## src/rtl/counter_nch.sv

```systemverilog
// Multi-channel timer/counter on the MIO_BUS register port.
// Each channel has a prescaler, a reload register, four counting modes, an output bit and a maskable interrupt.
module counter_nch #(
  parameter int unsigned CH = 3,
  parameter int unsigned W  = 32,
  parameter int unsigned PW = 16
) (
  input  logic          clk,
  input  logic          RSTN,
  input  logic          we,
  input  logic [5:0]    addr,
  input  logic [W-1:0]  wdata,
  output logic [W-1:0]  rdata,
  output logic [CH-1:0] ch_out,
  output logic          irq
);

  typedef enum logic [1:0] {
    MODE_ONESHOT  = 2'b00,
    MODE_PERIODIC = 2'b01,
    MODE_SQUARE   = 2'b10,
    MODE_FREERUN  = 2'b11
  } mode_e;

  logic [W-1:0]  load_q  [CH];
  logic [W-1:0]  load_d  [CH];
  logic [W-1:0]  count_q [CH];
  logic [W-1:0]  count_d [CH];
  logic [PW-1:0] presc_q [CH];
  logic [PW-1:0] presc_d [CH];
  logic [PW-1:0] pre_q   [CH];
  logic [PW-1:0] pre_d   [CH];
  logic [3:0]    ctrl_q  [CH];
  logic [3:0]    ctrl_d  [CH];
  logic [CH-1:0] pend_q, pend_d;
  logic [CH-1:0] out_q, out_d;
  logic [CH-1:0] pulse_q, pulse_d;

  logic [3:0]    sel;
  logic [1:0]    rsel;
  logic [CH-1:0] wr_ch, wr0, tick, term, ien;
  mode_e         mode [CH];

  assign sel  = addr[5:2];
  assign rsel = addr[1:0];

  always_comb begin
    for (int unsigned i = 0; i < CH; i++) begin
      wr_ch[i] = we && (sel == 4'(i));
      wr0[i]   = wr_ch[i] && (rsel == 2'd0);
      tick[i]  = ctrl_q[i][0] && (pre_q[i] == presc_q[i]);
      ien[i]   = ctrl_q[i][3];
      mode[i]  = mode_e'(ctrl_q[i][2:1]);
    end
  end

  // pulse_q marks an output that is a one-clock pulse, so it drops on the next edge whatever the mode is by then
  always_comb begin
    pend_d  = pend_q;
    out_d   = out_q & ~pulse_q;
    pulse_d = '0;
    term    = '0;
    for (int unsigned i = 0; i < CH; i++) begin
      load_d[i]  = load_q[i];
      count_d[i] = count_q[i];
      presc_d[i] = presc_q[i];
      pre_d[i]   = pre_q[i];
      ctrl_d[i]  = ctrl_q[i];

      if (wr_ch[i] && (rsel == 2'd3) && wdata[0]) begin
        pend_d[i] = 1'b0;
      end

      if (ctrl_q[i][0]) begin
        pre_d[i] = tick[i] ? '0 : pre_q[i] + 1'b1;
      end

      if (tick[i] && !wr0[i]) begin
        if (mode[i] == MODE_FREERUN) begin
          count_d[i] = count_q[i] + 1'b1;
          term[i]    = (count_q[i] == '1);
        end else if (count_q[i] > W'(1)) begin
          count_d[i] = count_q[i] - 1'b1;
        end else if (count_q[i] == W'(1)) begin
          term[i] = 1'b1;
        end
      end

      if (term[i]) begin
        pend_d[i] = 1'b1;
        case (mode[i])
          MODE_ONESHOT: begin
            count_d[i]   = '0;
            ctrl_d[i][0] = 1'b0;
            out_d[i]     = 1'b1;
          end
          MODE_PERIODIC: begin
            count_d[i] = load_q[i];
            out_d[i]   = 1'b1;
            pulse_d[i] = 1'b1;
          end
          MODE_SQUARE: begin
            count_d[i] = load_q[i];
            out_d[i]   = ~out_d[i];
          end
          default: begin
            out_d[i]   = 1'b1;
            pulse_d[i] = 1'b1;
          end
        endcase
      end

      if (wr_ch[i]) begin
        case (rsel)
          2'd0: begin
            load_d[i]  = wdata;
            count_d[i] = wdata;
            pre_d[i]   = '0;
            out_d[i]   = 1'b0;
            pulse_d[i] = 1'b0;
          end
          2'd1:    ctrl_d[i]  = wdata[3:0];
          2'd2:    presc_d[i] = PW'(wdata);
          default: ;
        endcase
      end
    end
  end

  always_ff @(posedge clk or negedge RSTN) begin
    if (!RSTN) begin
      for (int unsigned i = 0; i < CH; i++) begin
        load_q[i]  <= '0;
        count_q[i] <= '0;
        presc_q[i] <= '0;
        pre_q[i]   <= '0;
        ctrl_q[i]  <= '0;
      end
      pend_q  <= '0;
      out_q   <= '0;
      pulse_q <= '0;
    end else begin
      for (int unsigned i = 0; i < CH; i++) begin
        load_q[i]  <= load_d[i];
        count_q[i] <= count_d[i];
        presc_q[i] <= presc_d[i];
        pre_q[i]   <= pre_d[i];
        ctrl_q[i]  <= ctrl_d[i];
      end
      pend_q  <= pend_d;
      out_q   <= out_d;
      pulse_q <= pulse_d;
    end
  end

  always_comb begin
    rdata = '0;
    for (int unsigned i = 0; i < CH; i++) begin
      if (sel == 4'(i)) begin
        case (rsel)
          2'd0:    rdata = count_q[i];
          2'd1:    rdata = W'(ctrl_q[i]);
          2'd2:    rdata = W'(presc_q[i]);
          default: rdata = W'({pend_q[i], out_q[i]});
        endcase
      end
    end
  end

  assign ch_out = out_q;
  assign irq    = |(pend_q & ien);

endmodule

```

## config.mk

```make
export PLATFORM = asap7
export DESIGN_NAME = counter_nch
export DESIGN_NICKNAME = d
export VERILOG_FILES = /design/src/rtl/counter_nch.sv
export SDC_FILE = /design/constraint.sdc
export NUM_CORES = 1
export LEC_CHECK = 0
export BUFFER_PORTS_ARGS = -buffer_cell BUFx2_ASAP7_75t_R
export CAP_MARGIN = 0
export CORE_UTILIZATION = 25
export CORNER = TC
export DETAILED_ROUTE_END_ITERATION = 12
export GPL_ROUTABILITY_DRIVEN = 0
export PLACE_DENSITY = 0.39
export REMOVE_ABC_BUFFERS = 1
export SLEW_MARGIN = 15
export SYNTH_ARGS = -nofsm -noshare
export SYNTH_HDL_FRONTEND = slang
export SYNTH_SLANG_ARGS = --single-unit
```

## constraint.sdc

```tcl
# times in ps, capacitances in fF
create_clock -name clk -period 870 [get_ports clk]
set_input_delay 87 -clock clk [delete_from_list [all_inputs] [get_ports clk]]
set_output_delay 87 -clock clk [all_outputs]
set_load 10 [all_outputs]
```

# [Word-level counts from Yosys, hierarchy flattened]
# Index checks and enable logic that the tools add are counted.
[word_totals] ff_bits=309 inputBits=41 out_inout_bits=36 word_cells=202
[classes] addsub=9 magnitude_cmp=3 eq_ne=23 mux=93 bitwise_logic=6 reduce_logical=45
[op_table] op="$mux W32" n=21
[op_table] op="$pmux W32 S3" n=3
[op_table] op="$mux W16" n=12
[op_table] op="$pmux W32 S2" n=3
[op_table] op="$add A32 B1 Y32 const B" n=3
[op_table] op="$eq A32 B1 Y1 const B" n=3
[op_table] op="$eq A32 B32 Y1 const B" n=3
[op_table] op="$gt A32 B1 Y1 const B" n=3
[op_table] op="$sub A32 B1 Y32 const B" n=3
[op_table] op="$mux W1" n=54
[op_table] op="$add A16 B1 Y16 const B" n=3
[op_table] op="$eq A16 B16 Y1" n=3
[op_table] op="$logic_and A1 B1 Y1" n=18
[op_table] op="$reduce_and A2 Y1" n=9
[op_table] op="$eq A2 B2 Y1 const B" n=8
[op_table] op="$reduce_or A2 Y1" n=6
[op_table] op="$eq A2 B1 Y1 const B" n=4
[op_table] op="$logic_not A2 Y1" n=4
[op_table] op="$and A3 B3 Y3" n=2
[op_table] op="$reduce_bool A2 Y1" n=3
[op_table] op="$eq A4 B1 Y1 const B" n=1
[op_table] op="$eq A4 B2 Y1 const B" n=1
[op_table] op="$logic_not A4 Y1" n=1
[op_table] op="$logic_not A1 Y1" n=3
[op_table] op="3 further kinds" n=5

# [Longest topological paths before layout]
# Gate-level depths: netlist (run 1).
[logic_depth] depth_word=10 ltp_mapped=11 mapped_depth_nobuf=7

# [Worst setup path before layout (run 1)]
# OpenSTA, ideal clock, no wires.
[synth_path] kind="input to register" startpoint="input port addr[1]" endpoint="register count_q[31] (netlist bit)" setup_time_ps=28.2 t_arrival_ps=392.0 required_time_ps=841.8 path_slack_ps=449.8 cell_stages=10 n_path_buf=3 cell_sequence="BUFx3 NOR2x1 AND2x2 AND2x2 OR4x1 BUFx2 BUFx2 OR4x1 OA21x2 AOI22x1"
[synth_rtl] item="start, declared" line_no="11" source="input logic [5:0] addr,"
[synth_rtl] item="end signal, assigned by index" line_no="145" source="count_q[i] <= count_d[i];"
[synth_rtl] item="end, declared" line_no="27" source="logic [W-1:0] count_q [CH];"

# [Worst setup path after layout (run 1)]
[layout_path] startpoint="input port addr[0]" endpoint="output port rdata[2]"
[layout_via] elab_chain_cells=5 word_cells_on_any_way=9
[layout_lines] item="$eq A2 B2 Y1, or another cell as far along" line_no="160" source="case (rsel)"
[layout_lines] item="$pmux W32 S3" line_no="160"
[layout_lines] item="$mux W32 (2 in series)" line_no="159" source="if (sel == 4'(i)) begin"
[layout_lines] item="$mux W32 *" line_no="159"
[layout_lines] item="end, declared" line_no="13" source="output logic [W-1:0] rdata,"
# Mark *: on every way between the ends. The rest lies on a longest branch, timed or not.

==> results of run 1 <==
==> worst max-delay path: cells and delay by family <==
family                 cells  cell delay [ps]
buffers and inverters      4              258
AO/OA/AOI/OAI              3              108
AND/OR/NAND/NOR            1               30
==> final timing paths <==
kind                              from     endpoint  slack (ps)  depth (start not counted)
max                            addr[0]     rdata[2]         241                          8
min                               RSTN  count_q[49]          15                          2
max reg2reg                presc_q[36]  count_q[87]         318                          7
min reg2reg                 load_q[11]   load_q[11]          57                          1
max in group asynchronous         RSTN    pre_q[10]         667                          3
min in group clk             wdata[26]   load_q[90]          16                          2
==> per-layer routing <==
metal	GRT usage (%)	routed length [um]
M2	20.8	4270
M3	17.0	4910
M4	1.58	649
M5	0.970	185
M6	0	0
M7	0	0
==> power groups by stage <==
stage	combinational (mW)	sequential, mW	clock (mW)
floorplan	0.277	0.554	0
global placement	0.327	0.585	0
global route	0.347	0.584	0.409
detailed placement	0.329	0.585	0
finish	0.331	0.577	0.389
CTS	0.331	0.577	0.395
==> layout by cell type, fill, tap and decap left out, types with 3 or more instances in the layout <==
master and instances:
DFFASRHQNx1 309, OR4x1 54, AOI21x1 20, OA21x2 72
OAI21x1 56, AO222x2 3, AND5x1 29, BUFx3 17
AND2x2 87, NOR2x1 144, AO221x1 25, BUFx10 7
NAND2x1 119, AND3x1 133, OAI22x1 61, XOR2x2 44
AOI221x1 4, OA22x2 25, AND2x4 7, TIEHIx1 309
AO22x1 26, OR5x1 26, NAND3x1 8, XNOR2x2 77
OR3x1 86, BUFx2 76, AND4x1 67, OA31x2 27
BUFx6f 3, OA211x2 34, BUFx16f 20, OA222x2 4
AO32x1 30, BUFx8 6, OR2x2 67, AOI211x1 7
AO21x1 216, NOR3x1 13, INVx1 153, AOI22x1 16
==> area by class of cell <==
class / count / area [um2]
tie cells: 309 / 13.5
repair buffers: 97 / 7.64
clock inverters: 8 / 0.977
multi-input cells: 1592 / 173
well taps: 326 / 9.51
clock buffers: 32 / 8.72
inverters: 153 / 6.69
fillers: 5604 / 897
flip-flops and latches: 309 / 117
==> sequential cells by signal, indices dropped and copies added (netlist names) <==
| signal | flops |
|---|---|
| ch_out | 3 |
| load_q | 96 |
| pend_q | 3 |
| pulse_q | 3 |
| presc_q | 48 |
| pre_q | 48 |
| ctrl_q | 12 |
| count_q | 96 |
==> through the flow <==
step                hold slack, ps  utilization (%)  setup WS [ps]  total power [mW]  cells
global placement              57.7             26.5            170             0.912   2785
finish                        15.0             27.3            241              1.30   2826
detailed placement            57.9             26.5            162             0.914   2785
floorplan                     55.3                -            201             0.831   2363
CTS                           5.54             27.3            254              1.30   2826
global route                  4.84             27.3            227              1.34   2826
==> kinds of logic (layout without fill, tap and decap cells) <==
group / Yosys count / in the layout
AND/OR/NAND/NOR: 841 / 841
AO/OA/AOI/OAI: 629 / 629
flip-flops: 309 / 309
buffers and inverters: 335 / 290
other: 1 / 309
XOR/XNOR: 122 / 122
==> results.py, run 1 <==
metrics = {
    "sta": {
        "slew_viol_final": 0,
        "fin_skew_ps": 12.2,
        "worst_pin_slew_ps": 263,
        "max_slew_margin_pct": 17.9,
        "fin_crit_ps": 629,
        "rsz0062_at_grt": "false",
        "finalCritPeriodShare_pct": 72.3,
        "setup_violations": 0,
        "timing.fmax_mhz": 1590,
        "hold_violations": 0,
        "tns_ps": 0,
    },
    "yosys": {
        "ys_ff_latch": 309,
        "yosysSeqAreaShare_pct": 37.7,
        "ys_types": 43,
        "netlist.area_leader.share_pct": 37.7,
        "synth_top_cell_by_area": "DFFASRHQNx1",
        "synthAdderAreaFrac_pct": 0,
        "syn_area_um2": 310,
        "synthTopCellsByCount": "DFFASRHQNx1, AO21x1, BUFx2",
        "synth.most_common_cell": "DFFASRHQNx1",
        "yosysWarnings": 1,
        "ys_top_cells_by_area": "DFFASRHQNx1, AO21x1, NOR2x1, XNOR2x2, BUFx2",
        "synth_xor_area_share_pct": 6.31,
        "async_reset_ff_share_pct": 100,
        "syn_inst": 2237,
        "avgSynthCellArea_um2": 0.139,
        "synth-compound-area-share_pct": 23.9,
        "synthFlopType": "DFFASRHQNx1",
        "synth_comb_area_leader": "simple AND/OR/NAND/NOR gates",
        "synthSimpleGateAreaFrac_pct": 25.5,
    },
    "worst_setup_path": {
        "crit_type": "in2out",
        "critPathMostFrequentCell": "BUFx2",
        "slowest_stage": "INVx1",
        "critPathRequiredTime_ps": 783,
        "path_cells": "BUFx2 -> INVx1 -> NAND2x1 -> BUFx3 -> OAI22x1 -> AO22x1 -> AO21x1 -> BUFx2",
        "end_kind": "primary output",
        "timing.critical_path.arrival_ps": 542,
        "slowest_delay_ps": 100,
        "path_max_fanout": 39,
        "startpoint_type": "primary input",
    },
    "cts": {
        "cts.repair.resized": 0,
        "clk_latency_ps": 100,
        "htree_levels": 1,
        "cts_setup_buffers": 0,
        "clk_pin_slew_worst_paths_ps": 17,
        "max-clock-path-buffers": 3,
        "cts-root-buf": "BUFx8",
        "numClockSinks": 309,
        "cts_hold_buf": 1,
        "tritoncts": "done",
        "cts_buffers": 22,
    },
    "power": {
        "swShare_pct": 34.8,
        "p_per_area_nw_per_um2": 3850,
        "seq_power_share_pct": 44.5,
        "p_switching_uw": 452,
        "p_int_uw": 845,
        "comb_power_share_pct": 25.5,
        "clkPwrFrac_pct": 30.0,
        "p_leak_nw": 246,
        "ir_drop_uv": 1250,
    },
    "floorplan": {
        "coreArea_um2": 1230,
        "start_util_pct": 25.2,
        "die_h_um": 37.2,
        "die-area_um2": 1390,
        "die_x_um": 37.2,
        "core.rowCount": 130,
        "ios": 77,
    },
    "worst_hold_path": {
        "hold_class": "in2async",
    },
    "routing": {
        "wirelength_um": 10000,
        "first_pass_iters": 4,
        "first_iter_violations": 574,
        "antenna_left": 0,
        "wl_per_cell_um": 3.54,
        "route.detailed.drc": 0,
        "vias": 23900,
        "vias_per_cell": 8.45,
    },
    "status": {
        "status": "complete, no violations",
    },
    "cells_and_area": {
        "layout-drive-gt1-share_pct": 23.5,
        "final_area_um2": 337,
        "num_antenna_cells": 0,
        "syn_to_final_growth_pct": 8.61,
        "layout.nets": 2525,
    },
    "global_route": {
        "grt_first_pass_wirelength_um": 14000,
        "first_global_vias": 20200,
        "grt.total_usage_pct": 8.31,
        "grt_overflow": 0,
        "grt_max_degree": 76,
    },
    "placed_design": {
        "dp_hpwl_um": 7230,
        "io_buffers": 76,
        "place_area_um2": 327,
    },
    "flow_run": {
        "drv_cap": 0,
    },
}
Power figures use the tool's default switching activity.
==> inputs of run 2 (changes only) <==
--- a/config.mk
+++ b/config.mk
@@ -11,7 +11,7 @@
 export CORNER = TC
 export DETAILED_ROUTE_END_ITERATION = 12
 export GPL_ROUTABILITY_DRIVEN = 0
-export PLACE_DENSITY = 0.39
+export PLACE_DENSITY = 0.41
 export REMOVE_ABC_BUFFERS = 1
 export SLEW_MARGIN = 15
 export SYNTH_ARGS = -nofsm -noshare
==> constraint.sdc (replaced) <==
# times in ps, capacitances in fF
create_clock -name clk -period 570 [get_ports clk]
set_input_delay 57 -clock clk [delete_from_list [all_inputs] [get_ports clk]]
set_output_delay 57 -clock clk [all_outputs]
set_load 10 [all_outputs]
==> results.py, run 2 (synthesis results as in run 1) <==
metrics = {
    "cts": {
        "numClockSinks": 309,
        "htree_levels": 1,
        "clk_pin_slew_worst_paths_ps": 17,
        "cts-root-buf": "BUFx8",
        "cts_buffers": 21,
        "clk_latency_ps": 96,
        "cts_setup_buffers": 0,
        "tritoncts": "done",
        "cts.repair.resized": 0,
        "max-clock-path-buffers": 3,
    },
    "routing": {
        "vias": 24100,
        "antenna_left": 0,
        "route.detailed.drc": 0,
        "route.m3.wl_um": 5030,
        "first_iter_violations": 672,
        "wirelength_um": 10100,
        "m2_length_um": 4170,
        "wl_per_cell_um": 3.51,
        "vias_per_cell": 8.36,
        "wl_m4_um": 716,
        "first_pass_iters": 4,
    },
    "cells_and_area": {
        "fill_cells": 5604,
        "largest_registers": "count_q (96), load_q (96)",
        "multi_input_area_um2": 173,
        "num_antenna_cells": 0,
        "regArea_um2": 117,
        "final_area_um2": 340,
        "layout-drive-gt1-share_pct": 25.0,
        "layout_common_cells": "DFFASRHQNx1, TIEHIx1, AO21x1",
        "layout.nets": 2579,
        "fin_cells": 2876,
        "syn_to_final_growth_pct": 9.68,
    },
    "sta": {
        "hold_violations": 0,
        "tns_ps": 0,
        "fin_skew_ps": 9.59,
        "slew_viol_final": 0,
        "fin_crit_ps": 488,
        "setup_violations": 0,
        "timing.fmax_mhz": 2050,
        "rsz0062_at_grt": "false",
        "max_slew_margin_pct": 30.8,
        "worst_pin_slew_ps": 221,
        "finalCritPeriodShare_pct": 85.7,
    },
    "flow_run": {
        "drv_cap": 0,
    },
    "placed_design": {
        "io_buffers": 76,
        "dp_hpwl_um": 7420,
        "placed_cells": 2815,
        "place_area_um2": 330,
    },
    "floorplan": {
        "die-area_um2": 1390,
        "core.rowCount": 130,
        "die_h_um": 37.2,
        "die_x_um": 37.2,
        "coreArea_um2": 1230,
        "start_util_pct": 25.2,
        "ios": 77,
    },
    "worst_setup_path": {
        "startpoint_type": "flip-flop",
        "cp_top_family": "simple AND/OR/NAND/NOR gates",
        "path_cells": "XOR2x2 -> OR4x1 -> OR4x1 -> OR4x1 -> OR3x1 -> OA21x2 -> AOI22x1",
        "critPathMostFrequentCell": "OR4x1",
        "slowest_delay_ps": 106,
        "crit_type": "reg2reg",
        "path_max_fanout": 16,
        "timing.critical_path.arrival_ps": 555,
        "critPathRequiredTime_ps": 637,
        "end_kind": "flip-flop",
        "slowest_stage": "OR3x1",
        "crit_buf_inv": 0,
    },
    "global_route": {
        "grt_max_degree": 86,
        "grt_overflow": 0,
        "first_global_vias": 20500,
        "grt_first_pass_wirelength_um": 14100,
        "grt.total_usage_pct": 8.40,
    },
    "power": {
        "p_leak_nw": 252,
        "power.total_mw": 1.92,
        "p_per_area_nw_per_um2": 5640,
        "ir_drop_uv": 2150,
    },
    "worst_hold_path": {
        "hold_class": "in2reg",
    },
    "status": {
        "status": "complete, no violations",
    },
}
[run 2: changes by cell type in the layout (fill, tap and decap cells not counted), sizes merged]
cell     change
BUF         +48
INV          +3
CKINVDC      -1
[run 2: path summary, 6_finish.rpt]
check,from,end,slack (ps),cells after the start
setup / recovery,pre_q[36],count_q[87],82,7
hold reg to reg,load_q[28],load_q[28],57,1
hold / removal,wdata[30],load_q[94],8,3
max in group asynchronous,RSTN,count_q[5],411,5
setup reg to reg,pre_q[36],count_q[87],82,7
min in group asynchronous,RSTN,load_q[83],21,4
[run 2: worst min-delay path, stage by stage]
cell and delay [ps]:
BUFx2 15, BUFx2 23, AO21x1 23
[run 2: what timing repair did]
| item | CTS | global route |
|---|---|---|
| setup endpoints to repair | 0 | 0 |
| hold endpoints to repair | 126 | 0 |
| hold buffers | 24 | 0 |
[run 2: final cells by class]
| class | count | area share [%] |
|---|---|---|
| tie | 309 | 3.97 |
| sequential | 309 | 34.4 |
| timing repair buffer | 152 | 3.77 |
| multi-input combinational | 1592 | 50.8 |
| tap | 326 | 2.79 |
| clock buffer | 25 | 2.04 |
| inverter | 153 | 1.97 |
| clock inverter | 10 | 0.261 |
[run 2: power breakdown]
group	total (mW)	switching, mW	internal [mW]	leakage (nW)
clock network	0.521	0.256	0.265	11.9
logic	0.532	0.254	0.278	184
registers	0.866	0.174	0.692	55.7
[run 2: per-stage QoR]
step / hold slack (ps) / setup slack (ps) / util, %
finish: 8.27 / 81.7 / 27.6
global route: 2.07 / 71.0 / 27.6
CTS: 0.737 / 83.4 / 27.5
detailed placement: 57.7 / 89.6 / 26.8
global placement: 57.5 / 89.9 / 26.8
floorplan: 35.8 / -69.0 / -
[run 2: per-layer routing]
| layer | up-vias | GRT usage, % | share of wire (%) |
|---|---|---|---|
| M5 | 0 | 1.08 | 1.6 |
| M2 | 14300 | 20.5 | 41 |
| M4 | 131 | 1.56 | 7.1 |
| M3 | 1286 | 17.6 | 50 |
| M6 | 0 | 0 | 0 |
| M7 | - | 0 | 0 |
| M1 | 8294 | - | - |
==> inputs of run 3 (changes only) <==
--- a/config.mk
+++ b/config.mk
@@ -7,11 +7,11 @@
 export LEC_CHECK = 0
 export BUFFER_PORTS_ARGS = -buffer_cell BUFx2_ASAP7_75t_R
 export CAP_MARGIN = 0
-export CORE_UTILIZATION = 25
+export CORE_UTILIZATION = 57
 export CORNER = TC
 export DETAILED_ROUTE_END_ITERATION = 12
 export GPL_ROUTABILITY_DRIVEN = 0
-export PLACE_DENSITY = 0.41
+export PLACE_DENSITY = 0.77
 export REMOVE_ABC_BUFFERS = 1
 export SLEW_MARGIN = 15
 export SYNTH_ARGS = -nofsm -noshare
==> results.py, run 3 (synthesis results as in run 1) <==
metrics = {
    "routing": {
        "vias_per_cell": 8.80,
        "vias": 23700,
        "route.detailed.drc": 0,
        "first_iter_violations": 866,
        "wl_per_cell_um": 2.94,
        "wirelength_um": 7920,
        "first_pass_iters": 4,
        "antenna_left": 0,
    },
    "power": {
        "swShare_pct": 34.8,
        "p_per_area_nw_per_um2": 5690,
        "p_leak_nw": 248,
        "p_switching_uw": 661,
        "seq_power_share_pct": 45.9,
        "p_int_mw": 1.24,
        "comb_power_share_pct": 26.7,
        "clkPwrFrac_pct": 27.4,
        "ir_drop_uv": 2390,
    },
    "sta": {
        "fin_skew_ps": 11.1,
        "whs_ps": 3.52,
        "tns_ps": 0,
        "timing.fmax_mhz": 2060,
        "max_slew_margin_pct": 30.7,
        "worst_pin_slew_ps": 222,
        "rsz0062_at_grt": "false",
        "hold_violations": 0,
        "fin_crit_ps": 485,
        "slew_viol_final": 0,
        "finalCritPeriodShare_pct": 85.1,
        "setup_violations": 0,
    },
    "cells_and_area": {
        "fill_cells": 2768,
        "syn_to_final_growth_pct": 7.55,
        "layout.nets": 2552,
        "num_antenna_cells": 0,
        "multi_input_area_um2": 173,
        "regArea_um2": 117,
        "layout-drive-gt1-share_pct": 24.2,
        "largest_registers": "count_q (96), load_q (96)",
        "final_area_um2": 334,
        "layout_common_cells": "DFFASRHQNx1, TIEHIx1, AO21x1",
    },
    "cts": {
        "cts.repair.resized": 0,
        "clk_pin_slew_worst_paths_ps": 19,
        "cts_buffers": 20,
        "numClockSinks": 309,
        "tritoncts": "done",
        "clk_latency_ps": 95,
        "cts-root-buf": "BUFx8",
        "htree_levels": 1,
        "cts_setup_buffers": 0,
        "cts_hold_buf": 19,
        "max-clock-path-buffers": 3,
    },
    "floorplan": {
        "ios": 77,
        "core.rowCount": 86,
        "die_x_um": 25.3,
        "coreArea_um2": 540,
        "start_util_pct": 57.4,
        "die-area_um2": 642,
        "die_h_um": 25.3,
    },
    "worst_setup_path": {
        "startpoint_type": "flip-flop",
        "timing.critical_path.arrival_ps": 554,
        "path_max_fanout": 16,
        "end_kind": "flip-flop",
        "crit_type": "reg2reg",
        "critPathRequiredTime_ps": 638,
    },
    "global_route": {
        "grt_first_pass_wirelength_um": 11800,
        "first_global_vias": 20700,
        "grt.total_usage_pct": 14.4,
        "grt_overflow": 0,
        "grt_max_degree": 103,
    },
    "worst_hold_path": {
        "hold_class": "in2reg",
    },
    "placed_design": {
        "place_area_um2": 324,
        "io_buffers": 76,
        "dp_hpwl_um": 5730,
    },
    "status": {
        "status": "complete, no violations",
    },
    "flow_run": {
        "drv_cap": 0,
    },
}
## run 3: layout make-up
type,count,share of cell area [%]
well taps,172,1.50
multi-input cells,1592,51.8
flip-flops and latches,309,35.1
clock inverters,8,0.253
clock buffers,26,2.15
inverters,153,2.01
tie cells,309,4.05
repair buffers,126,3.15
## run 3: power by group through the flow
| stage | clock network, mW | registers, mW | logic, mW |
|---|---|---|---|
| 2_1_floorplan | 0 | 0.846 | 0.423 |
| 3_3_place_gp | 0 | 0.878 | 0.489 |
| 3_5_place_dp | 0 | 0.880 | 0.496 |
| 4_1_cts | 0.521 | 0.869 | 0.500 |
| 5_1_grt | 0.539 | 0.878 | 0.525 |
| 6_report | 0.520 | 0.872 | 0.508 |
## run 3: path summary, 6_finish.rpt
path / cells past startpoint / slack, ps / end / from
max: 7 / 85 / count_q[90] / count_q[64]
min: 2 / 4 / presc_q[10] / wdata[10]
min in group asynchronous: 3 / 13 / presc_q[39] / RSTN
max in group asynchronous: 4 / 387 / load_q[58] / RSTN
max reg2reg: 7 / 85 / count_q[90] / count_q[64]
min reg2reg: 1 / 58 / load_q[28] / load_q[28]
## run 3: per-layer routing
metal / routed length [um] / part of all wire, % / global-route usage, % / vias to the layer above
M7: 0 / 0 / 0 / -
M6: 1 / 0.013 / 0 / 0
M5: 245 / 3.1 / 2.91 / 4
M4: 1210 / 15 / 3.91 / 254
M3: 4010 / 51 / 30.4 / 2093
M2: 2460 / 31 / 33.1 / 13100
M1: - / - / - / 8241
## run 3: critical path, cell delays in order, from the launching register on
cell	delay (ps)
DFFASRHQNx1	97
OR5x1	67
OR3x1	45
OR4x1	47
OA21x2	35
OR3x1	96
OA21x2	53
AOI22x1	15
## run 3: metrics by stage
stage / setup slack (ps) / cells / utilization [%] / total power [mW]
finish: 84.7 / 2695 / 61.8 / 1.90
global route: 79.8 / 2695 / 61.8 / 1.94
CTS: 92.3 / 2694 / 61.7 / 1.89
detailed placement: 96.7 / 2641 / 59.9 / 1.38
global placement: 100 / 2641 / 59.9 / 1.37
floorplan: -69.0 / 2363 / - / 1.27
